### src/rtl/alu_seq_if.sv
// Request/response bundle between the multi-cycle datapath controller and the
// sequential ALU. The controller drives the request side (master), the ALU
// returns registered result, flags and the busy/done handshake (slave).
interface alu_seq_if #(
    parameter int WIDTH = 32
);
    logic             start;
    logic [3:0]       ALUCtrl;
    logic [WIDTH-1:0] A;
    logic [WIDTH-1:0] B;
    logic [4:0]       shamt;
    logic [WIDTH-1:0] result;
    logic             zero;
    logic             overflow;
    logic             illegal;
    logic             busy;
    logic             done;

    modport master (
        output start, ALUCtrl, A, B, shamt,
        input  result, zero, overflow, illegal, busy, done
    );

    modport slave (
        input  start, ALUCtrl, A, B, shamt,
        output result, zero, overflow, illegal, busy, done
    );
endinterface

### src/rtl/alu_seq.sv
// Sequential MIPS ALU. Logic, add/sub and slt complete on the accepting edge;
// sll/srl run through a one-bit-per-cycle shifter with a busy/done handshake.
// Result and flags are registered and only change on a completion or reset.
module alu_seq #(
    parameter int WIDTH = 32
) (
    input  logic       clk,
    input  logic       rst_n,
    alu_seq_if.slave   bus
);

    localparam logic [3:0] OP_AND = 4'b0000;
    localparam logic [3:0] OP_OR  = 4'b0001;
    localparam logic [3:0] OP_ADD = 4'b0010;
    localparam logic [3:0] OP_XOR = 4'b0011;
    localparam logic [3:0] OP_SLL = 4'b0100;
    localparam logic [3:0] OP_SRL = 4'b0101;
    localparam logic [3:0] OP_SUB = 4'b0110;
    localparam logic [3:0] OP_SLT = 4'b0111;

    typedef enum logic [0:0] {
        ST_IDLE  = 1'b0,
        ST_SHIFT = 1'b1
    } state_t;

    // Signed overflow of a+b: operands agree in sign, sum does not.
    function automatic logic add_overflow(input logic [WIDTH-1:0] a,
                                          input logic [WIDTH-1:0] b,
                                          input logic [WIDTH-1:0] s);
        return (a[WIDTH-1] == b[WIDTH-1]) && (s[WIDTH-1] != a[WIDTH-1]);
    endfunction

    // Signed overflow of a-b: operands differ in sign, difference differs from a.
    function automatic logic sub_overflow(input logic [WIDTH-1:0] a,
                                          input logic [WIDTH-1:0] b,
                                          input logic [WIDTH-1:0] d);
        return (a[WIDTH-1] != b[WIDTH-1]) && (d[WIDTH-1] != a[WIDTH-1]);
    endfunction

    state_t           state_r;
    logic [WIDTH-1:0] acc_r;
    logic [4:0]       cnt_r;
    logic             dir_left_r;
    logic [WIDTH-1:0] result_r;
    logic             zero_r;
    logic             overflow_r;
    logic             illegal_r;
    logic             busy_r;
    logic             done_r;

    logic [WIDTH-1:0] sum_s;
    logic [WIDTH-1:0] diff_s;
    logic             add_ovf_s;
    logic             sub_ovf_s;
    logic             lt_s;
    logic [WIDTH-1:0] alu_res_s;
    logic             alu_ovf_s;
    logic             alu_ill_s;
    logic             is_shift_s;

    // Single-cycle datapath: evaluate the requested op from the live operands.
    always_comb begin
        sum_s      = bus.A + bus.B;
        diff_s     = bus.A - bus.B;
        add_ovf_s  = add_overflow(bus.A, bus.B, sum_s);
        sub_ovf_s  = sub_overflow(bus.A, bus.B, diff_s);
        // true signed less-than, valid even when A-B wraps
        lt_s       = diff_s[WIDTH-1] ^ sub_ovf_s;
        alu_res_s  = {WIDTH{1'b0}};
        alu_ovf_s  = 1'b0;
        alu_ill_s  = 1'b0;
        is_shift_s = 1'b0;
        case (bus.ALUCtrl)
            OP_AND: alu_res_s = bus.A & bus.B;
            OP_OR:  alu_res_s = bus.A | bus.B;
            OP_XOR: alu_res_s = bus.A ^ bus.B;
            OP_ADD: begin
                alu_res_s = sum_s;
                alu_ovf_s = add_ovf_s;
            end
            OP_SUB: begin
                alu_res_s = diff_s;
                alu_ovf_s = sub_ovf_s;
            end
            OP_SLT: alu_res_s = {{(WIDTH-1){1'b0}}, lt_s};
            OP_SLL: is_shift_s = 1'b1;
            OP_SRL: is_shift_s = 1'b1;
            default: alu_ill_s = 1'b1;
        endcase
    end

    // Control FSM plus registered result, flags and handshake outputs.
    always_ff @(posedge clk) begin
        if (!rst_n) begin
            state_r    <= ST_IDLE;
            acc_r      <= {WIDTH{1'b0}};
            cnt_r      <= 5'd0;
            dir_left_r <= 1'b0;
            result_r   <= {WIDTH{1'b0}};
            zero_r     <= 1'b0;
            overflow_r <= 1'b0;
            illegal_r  <= 1'b0;
            busy_r     <= 1'b0;
            done_r     <= 1'b0;
        end else begin
            done_r <= 1'b0;
            case (state_r)
                ST_IDLE: begin
                    if (bus.start) begin
                        if (is_shift_s) begin
                            acc_r      <= bus.B;
                            cnt_r      <= bus.shamt;
                            dir_left_r <= (bus.ALUCtrl == OP_SLL);
                            // a zero-length shift finishes on the next edge, so it never reports busy
                            busy_r     <= (bus.shamt != 5'd0);
                            state_r    <= ST_SHIFT;
                        end else begin
                            result_r   <= alu_res_s;
                            zero_r     <= (alu_res_s == {WIDTH{1'b0}});
                            overflow_r <= alu_ovf_s;
                            illegal_r  <= alu_ill_s;
                            done_r     <= 1'b1;
                        end
                    end else begin
                        state_r <= ST_IDLE;
                    end
                end
                ST_SHIFT: begin
                    if (cnt_r == 5'd0) begin
                        result_r   <= acc_r;
                        zero_r     <= (acc_r == {WIDTH{1'b0}});
                        overflow_r <= 1'b0;
                        illegal_r  <= 1'b0;
                        done_r     <= 1'b1;
                        busy_r     <= 1'b0;
                        state_r    <= ST_IDLE;
                    end else begin
                        if (dir_left_r) begin
                            acc_r <= {acc_r[WIDTH-2:0], 1'b0};
                        end else begin
                            acc_r <= {1'b0, acc_r[WIDTH-1:1]};
                        end
                        cnt_r <= cnt_r - 5'd1;
                    end
                end
                default: begin
                    state_r <= ST_IDLE;
                    busy_r  <= 1'b0;
                end
            endcase
        end
    end

    assign bus.result   = result_r;
    assign bus.zero     = zero_r;
    assign bus.overflow = overflow_r;
    assign bus.illegal  = illegal_r;
    assign bus.busy     = busy_r;
    assign bus.done     = done_r;

endmodule
### src/flat_wrapper.sv
// flat-port wrapper written by rule: the top's interface ports become plain ports
module alu_seq_flat 
#(
    parameter int WIDTH = 32
)
  (clk, rst_n, bus_start, bus_ALUCtrl, bus_A, bus_B, bus_shamt, bus_result, bus_zero, bus_overflow, bus_illegal, bus_busy, bus_done);
  alu_seq_if #(.WIDTH(WIDTH)) bus_i ();
  input  logic clk;
  input  logic rst_n;
  input wire logic [$bits(bus_i.start)-1:0] bus_start;
  input wire logic [$bits(bus_i.ALUCtrl)-1:0] bus_ALUCtrl;
  input wire logic [$bits(bus_i.A)-1:0] bus_A;
  input wire logic [$bits(bus_i.B)-1:0] bus_B;
  input wire logic [$bits(bus_i.shamt)-1:0] bus_shamt;
  output wire logic [$bits(bus_i.result)-1:0] bus_result;
  output wire logic [$bits(bus_i.zero)-1:0] bus_zero;
  output wire logic [$bits(bus_i.overflow)-1:0] bus_overflow;
  output wire logic [$bits(bus_i.illegal)-1:0] bus_illegal;
  output wire logic [$bits(bus_i.busy)-1:0] bus_busy;
  output wire logic [$bits(bus_i.done)-1:0] bus_done;
  assign bus_i.start = bus_start;
  assign bus_i.ALUCtrl = bus_ALUCtrl;
  assign bus_i.A = bus_A;
  assign bus_i.B = bus_B;
  assign bus_i.shamt = bus_shamt;
  assign bus_result = bus_i.result;
  assign bus_zero = bus_i.zero;
  assign bus_overflow = bus_i.overflow;
  assign bus_illegal = bus_i.illegal;
  assign bus_busy = bus_i.busy;
  assign bus_done = bus_i.done;
  alu_seq #(.WIDTH(WIDTH)) u_core (.clk(clk), .rst_n(rst_n), .bus(bus_i));
endmodule
### config.mk
export PLATFORM = asap7
export DESIGN_NAME = alu_seq_flat
export DESIGN_NICKNAME = d
export VERILOG_FILES = /design/src/rtl/alu_seq_if.sv /design/src/rtl/alu_seq.sv /design/src/flat_wrapper.sv
export SDC_FILE = /design/constraint.sdc
export NUM_CORES = 1
export LEC_CHECK = 0
export BUFFER_PORTS_ARGS = -buffer_cell BUFx2_ASAP7_75t_R
export CAP_MARGIN = 10
export CORE_MARGIN = 1
export CORE_UTILIZATION = 45
export CORNER = BC
export CTS_CLUSTER_DIAMETER = 8
export CTS_CLUSTER_SIZE = 8
export DETAILED_ROUTE_END_ITERATION = 10
export HOLD_SLACK_MARGIN = 5.0
export PLACE_DENSITY = 0.67
export SLEW_MARGIN = 10
export SYNTH_ARGS = -nofsm -noshare
export SYNTH_HDL_FRONTEND = slang
export SYNTH_SLANG_ARGS = --single-unit
### constraint.sdc
# times in ps, capacitances in fF
create_clock -name clk -period 380 [get_ports clk]
set_input_delay 95 -clock clk [delete_from_list [all_inputs] [get_ports clk]]
set_output_delay 95 -clock clk [all_outputs]
set_load 1 [all_outputs]
### After elaboration in Yosys (flattened, before gate mapping)

Index checks and enable logic that the tools add are counted.
W data, S select, Z words.

* register bits: 76
* output and inout bits: 37

* add/sub/neg operators: 3
* equality and inequality tests: 16
* multiplexer cells: 39
* bitwise gates (word level): 5
* reductions and logical operators: 13

Operators by type and width (number)
* $mux W32: 7
* $pmux W32 S6: 1
* $pmux W32 S2: 2
* $logic_not A32 Y1: 2
* $add A32 B32 Y32: 1
* $and A32 B32 Y32: 1
* $or A32 B32 Y32: 1
* $sub A32 B32 Y32: 1
* $xor A32 B32 Y32: 1
* $mux W1: 18
* $eq A4 B3 Y1 const B: 4
* $mux W5: 3
* $pmux W1 S2: 7
* $reduce_and A3 Y1: 4
* $pmux W5 S2: 1
* $eq A4 B2 Y1 const B: 2
* $ne A2 B2 Y1 const B: 4
* $reduce_or A8 Y1: 1
* $logic_not A5 Y1: 1
* $reduce_bool A5 Y1: 1
* $sub A5 B1 Y5 const B: 1
* $eq A4 B1 Y1 const B: 1
* $logic_not A4 Y1: 1
* $ne A1 B1 Y1: 3
* 6 further kinds: 7

### Longest topological paths before layout

* word-level depth: 9
* depth in mapped cells: 14
* mapped depth without buffers: 14

### Worst setup path before layout

Ideal clock, no wire load.

* kind: input to register
* from: input bus_A[1]
* to: register u_core.zero_r (netlist: u_core.bus.zero)
* arrival time: 393.6 ps
* required time: 365.0 ps
* path slack: -28.7 ps
* stages on the path: 14
* path buffers: 1
* path through: BUFx2 -> INVx1 -> FAx1 -> MAJx2 -> OA211x2 -> OA21x2 -> AO32x1 -> OA31x2 -> OA211x2 -> OR5x1 -> OR5x1 -> OR4x1 -> NOR3x1 -> OA21x2

* cells in the longest elaborated chain, start to end: 9
* elaborated cells between the ends (all ways): 13

Ends and longest elaborated chain
* from (decl): line flat_wrapper.sv:12 `input wire logic [$bits(bus_i.A)-1:0] bus_A;`
* $sub A32 B32 Y32: line alu_seq.sv:64 `diff_s = bus.A - bus.B;`
* $ne A1 B1 Y1: line alu_seq.sv:37 `return (a[WIDTH-1] != b[WIDTH-1]) && (d[WIDTH-1] != a[WIDTH-1]);`
* $logic_and A1 B1 Y1: line alu_seq.sv:37
* $xor A1 B1 Y1: line alu_seq.sv:68 `lt_s = diff_s[WIDTH-1] ^ sub_ovf_s;`
* $pmux W32 S6 (*): line alu_seq.sv:73 `case (bus.ALUCtrl)`
* $logic_not A32 Y1 (*): line alu_seq.sv:119 `zero_r <= (alu_res_s == {WIDTH{1'b0}});`
* $mux W1 (*): line alu_seq.sv:110 `if (is_shift_s) begin`
* $mux W1 (*): line alu_seq.sv:109 `if (bus.start) begin`
* $pmux W1 S2 (*): line alu_seq.sv:107 `case (state_r)`
* to (signal assigned): line alu_seq.sv:119
* to (signal assigned): line alu_seq.sv:131 `zero_r <= (acc_r == {WIDTH{1'b0}});`
* to (decl): line alu_seq.sv:45 `logic zero_r;`

Every way passes the cells marked *; elsewhere a longest branch is shown, timed or not. The select of a mux whose other input is x is not followed.
A chain may end at the register's enable or synchronous reset.

### Worst setup path in the final report

* from: input bus_A[0]
* to: register u_core.zero_r (netlist: u_core.bus.zero)

Same word-level chain as after synthesis.

==> results.md <==
• completed — outcome
• BUFx2 > INVx2 > AND2x2 > FAx1 > MAJx2 > OA211x2 > OA211x2 > OR4x1 > NAND2x1 > XNOR2x2 > AO221x1 > OR4x1 > OR4x1 > NOR3x1 > OA21x2 — chain of cells forming the critical path
• 2.84 ps — clk_skew
• 0 — post-detailed-route DRC marker count
• 13300 — number of global-route vias before repair
• 19.2% — post-synthesis to final-layout area growth
• 1965 — Filler Cells Inserted
• DFFHQNx1_ASAP7_75t_R (14%), OA211x2_ASAP7_75t_R (8.9%), AO21x1_ASAP7_75t_R (7.5%), AND2x2_ASAP7_75t_R (7.3%), NAND2x1_ASAP7_75t_R (6.6%) — largest cells by area after synthesis
• 3 — H-tree level count
• register — endpoint class of the critical path
• 56.1% — tightest slew margin relative to the limit
• 20.7 um — Die W
• 141 ps — Slew @ Worst Pin
• 6910 mW/mm^2 — power per cell area
• 0 — max-capacitance violation count
• 14.0% — share of the synthesized area in the top cell type
• 0 — number of pins with negative max-slew slack in the final report
• 0 — antenna diode instance count
• DFFHQNx1_ASAP7_75t_R — library cell occupying the most area in the post-synthesis netlist
• 20.7 um — vertical extent of the die
• 0 — total overflow reported by the global router
• 1798 — net count reported at finish
• 1447 — gate count of the mapped netlist
• 0 — final count of negative-setup-slack endpoints
• 68 — largest net degree at the start of global routing
• 18 ps — clock-pin transition on the worst setup and hold timing paths
• 0 — Antenna Violating Nets Remaining
• 387 — initial detailed-routing violation count
• 0 ps — sum of negative setup slack
• 0% — share of flip-flops with an asynchronous set or reset
• 454 uW — net load switching power
• input pin to register — WS Path Type
• 186 um^2 — area after detailed placement
• 44.4 ps — final worst hold slack
• bus_A[0] — launch point of the worst path
• OR4x1_ASAP7_75t_R — Max stage delay cell, worst path
• 158 um^2 — post-synthesis instance area
• 0 — # hold bufs at CTS
• 12.7% — global-route usage over all layers
• 76 — number of synthesized register bits
• 76 — Clock Sinks
• 25.8% — Flop pwr share
• BUFx4_ASAP7_75t_R — buffer cell driving the clock tree root
• 52.7% — share of post-route cells with drive strength above 1
• 48 ps — source-to-sink clock delay at the later pin of the worst-skew pair
• AO21x1_ASAP7_75t_R (136), INVx1_ASAP7_75t_R (133), AND2x2_ASAP7_75t_R (132) — most used standard cells in the synthesized netlist
• 4 — number of detailed-route iterations in the first pass
• 1300 uW — overall power
• 14.0% — fraction of the yosys area taken by sequential cells
• 54.8% — share of total power in combinational logic
• 3850 um — HPWL after DPL
• 2.85 mV — maximum vdd drop
• 6970 um — global-route wire length before repair
• 0 — post-CTS sizing
• 9 — number of buffers created by CTS
• input pin — startpoint class of the critical path
• 34.9% — Switching Fraction
• 430 um^2 — Die Outline Area
• 8.01 — via density per instance
• 1 — Yosys warnings
• 348 um^2 — core area
• no — unrepaired setup endpoints after global routing
• 3 — biggest fanout along the worst timing path
• 0.138 uW — leakage power
• register to register — path class of the lowest-slack min-delay path
• 420 ps — required time at the endpoint of the critical path
• 407 ps — arrival time at the worst endpoint
• 2.49 um — Avg WL per Cell
• 848 uW — cell internal pwr
• u_core.bus.overflow — start point of the worst hold path
• 2 — CTS Buffer Depth
• 1525 — total nets after synthesis
• 45.4% — initial core utilization
• AO21x1_ASAP7_75t_R — dominant cell by count in the synthesized netlist
• 188 um^2 — finished layout cell area
• 19.4% — clock network fraction of total power
• u_core.state_r — beginning of the worst register-to-register path
• 14900 — via count
• 0 — hold violation count in the final report
• 41 — unique cell type count in the Yosys netlist
• 96.6% — share of the clock period used by the worst path after layout
• 0 — post-CTS setup buffers
• 112 — count of buffers inserted at the top-level ports
• 69 — number of rows in the core area
• 0.640 — GP Congestion
• 113 — top-level I/O count
• 4640 um — total routed wirelength
• DFFHQNx1_ASAP7_75t_R — most used flip-flop cell after synthesis
• 2720 MHz — f_max
• done — clock tree from TritonCTS
• 0.109 um^2 — syn_area_per_cell
• 367 ps — clock period minus worst slack
• OR4x1_ASAP7_75t_R — most used cell along the critical path
• 36 ps — Critical Path Max Stage Delay
==> stage by stage <==
step	setup slack [ps]	utilization (%)	instances
6_report	12.8	54.1	1863
5_1_grt	7.97	54.1	1863
4_1_cts	15.9	54.1	1863
3_5_place_dp	-38.3	53.5	1847
3_3_place_gp	-34.0	53.5	1847
2_1_floorplan	-11.6	-	1447
==> power by group through the flow <==
stage / Clock [uW] / Sequential (uW) / Combinational (uW)
after global routing: 260 / 337 / 735
final: 252 / 336 / 714
after detailed placement: 0 / 347 / 707
after floorplan: 0 / 344 / 514
after global placement: 0 / 347 / 702
after CTS: 252 / 336 / 708
==> final cells by class <==
class / instances / area, um^2 / share of cell area, %
clock inverters: 1 / 0.0729 / 0.0387
clock buffers: 15 / 2.13 / 1.13
repair buffers: 378 / 32.8 / 17.4
multi-input cells: 1122 / 121 / 64.4
flip-flops and latches: 76 / 22.2 / 11.8
inverters: 133 / 5.89 / 3.13
well taps: 138 / 4.02 / 2.14
==> flip-flops by register name (all words and copies together) (netlist names) <==
register / count
u_core.acc_r: 32
u_core.bus.result: 32
u_core.cnt_r: 5
u_core.bus.busy: 1
u_core.bus.done: 1
u_core.bus.illegal: 1
u_core.bus.overflow: 1
u_core.bus.zero: 1
u_core.dir_left_r: 1
u_core.state_r: 1
==> cell families after synthesis <==
group	Yosys count	synth area share [%]
adder cells (fa/ha/maj)	46	3.91
XOR/XNOR	90	9.16
AND/OR/NAND/NOR	517	30.0
flip-flops	76	14.0
buffers and inverters	249	9.31
AO/OA/AOI/OAI	469	33.6
==> layer usage <==
| metal | vias up | GRT usage [%] | wire, um |
|---|---|---|---|
| M1 | 5688 | - | - |
| M2 | 7965 | 30.1 | 1650 |
| M3 | 1173 | 25.8 | 2230 |
| M4 | 95 | 2.85 | 650 |
| M5 | 0 | 2.53 | 118 |
| M6 | 0 | 0 | 0 |
| M7 | - | 0 | 0 |
==> critical path: cells and delay by family <==
kind                     cells  cell delay [ps]
AO/OA/AOI/OAI                4               90
XOR/XNOR                     1               26
adder cells (fa/ha/maj)      2               41
buffers and inverters        2               20
AND/OR/NAND/NOR              6              132
==> path summary, 6_finish.rpt <==
path / end / slack (ps) / depth (start not counted)
worst min register to register: u_core.bus.overflow / 44 / 2
worst max register to register: u_core.bus.zero / 112 / 9
worst max-delay path: u_core.bus.zero / 13 / 15
worst min-delay path: u_core.bus.overflow / 44 / 2
==> cells in the final DEF, fill, tap and decap left out, drive strengths merged, types with 29 or more instances in the layout <==
cell type	n
AND3	59
OA211	121
NAND2	120
OR3	38
XNOR2	65
DFFHQN	76
AO21	136
OA21	58
OAI21	29
INV	134
AND2	132
BUF	393
OR2	48
NOR2	43
AO32	31
MAJ	44
Note: power is estimated with default switching activity, not from simulation.
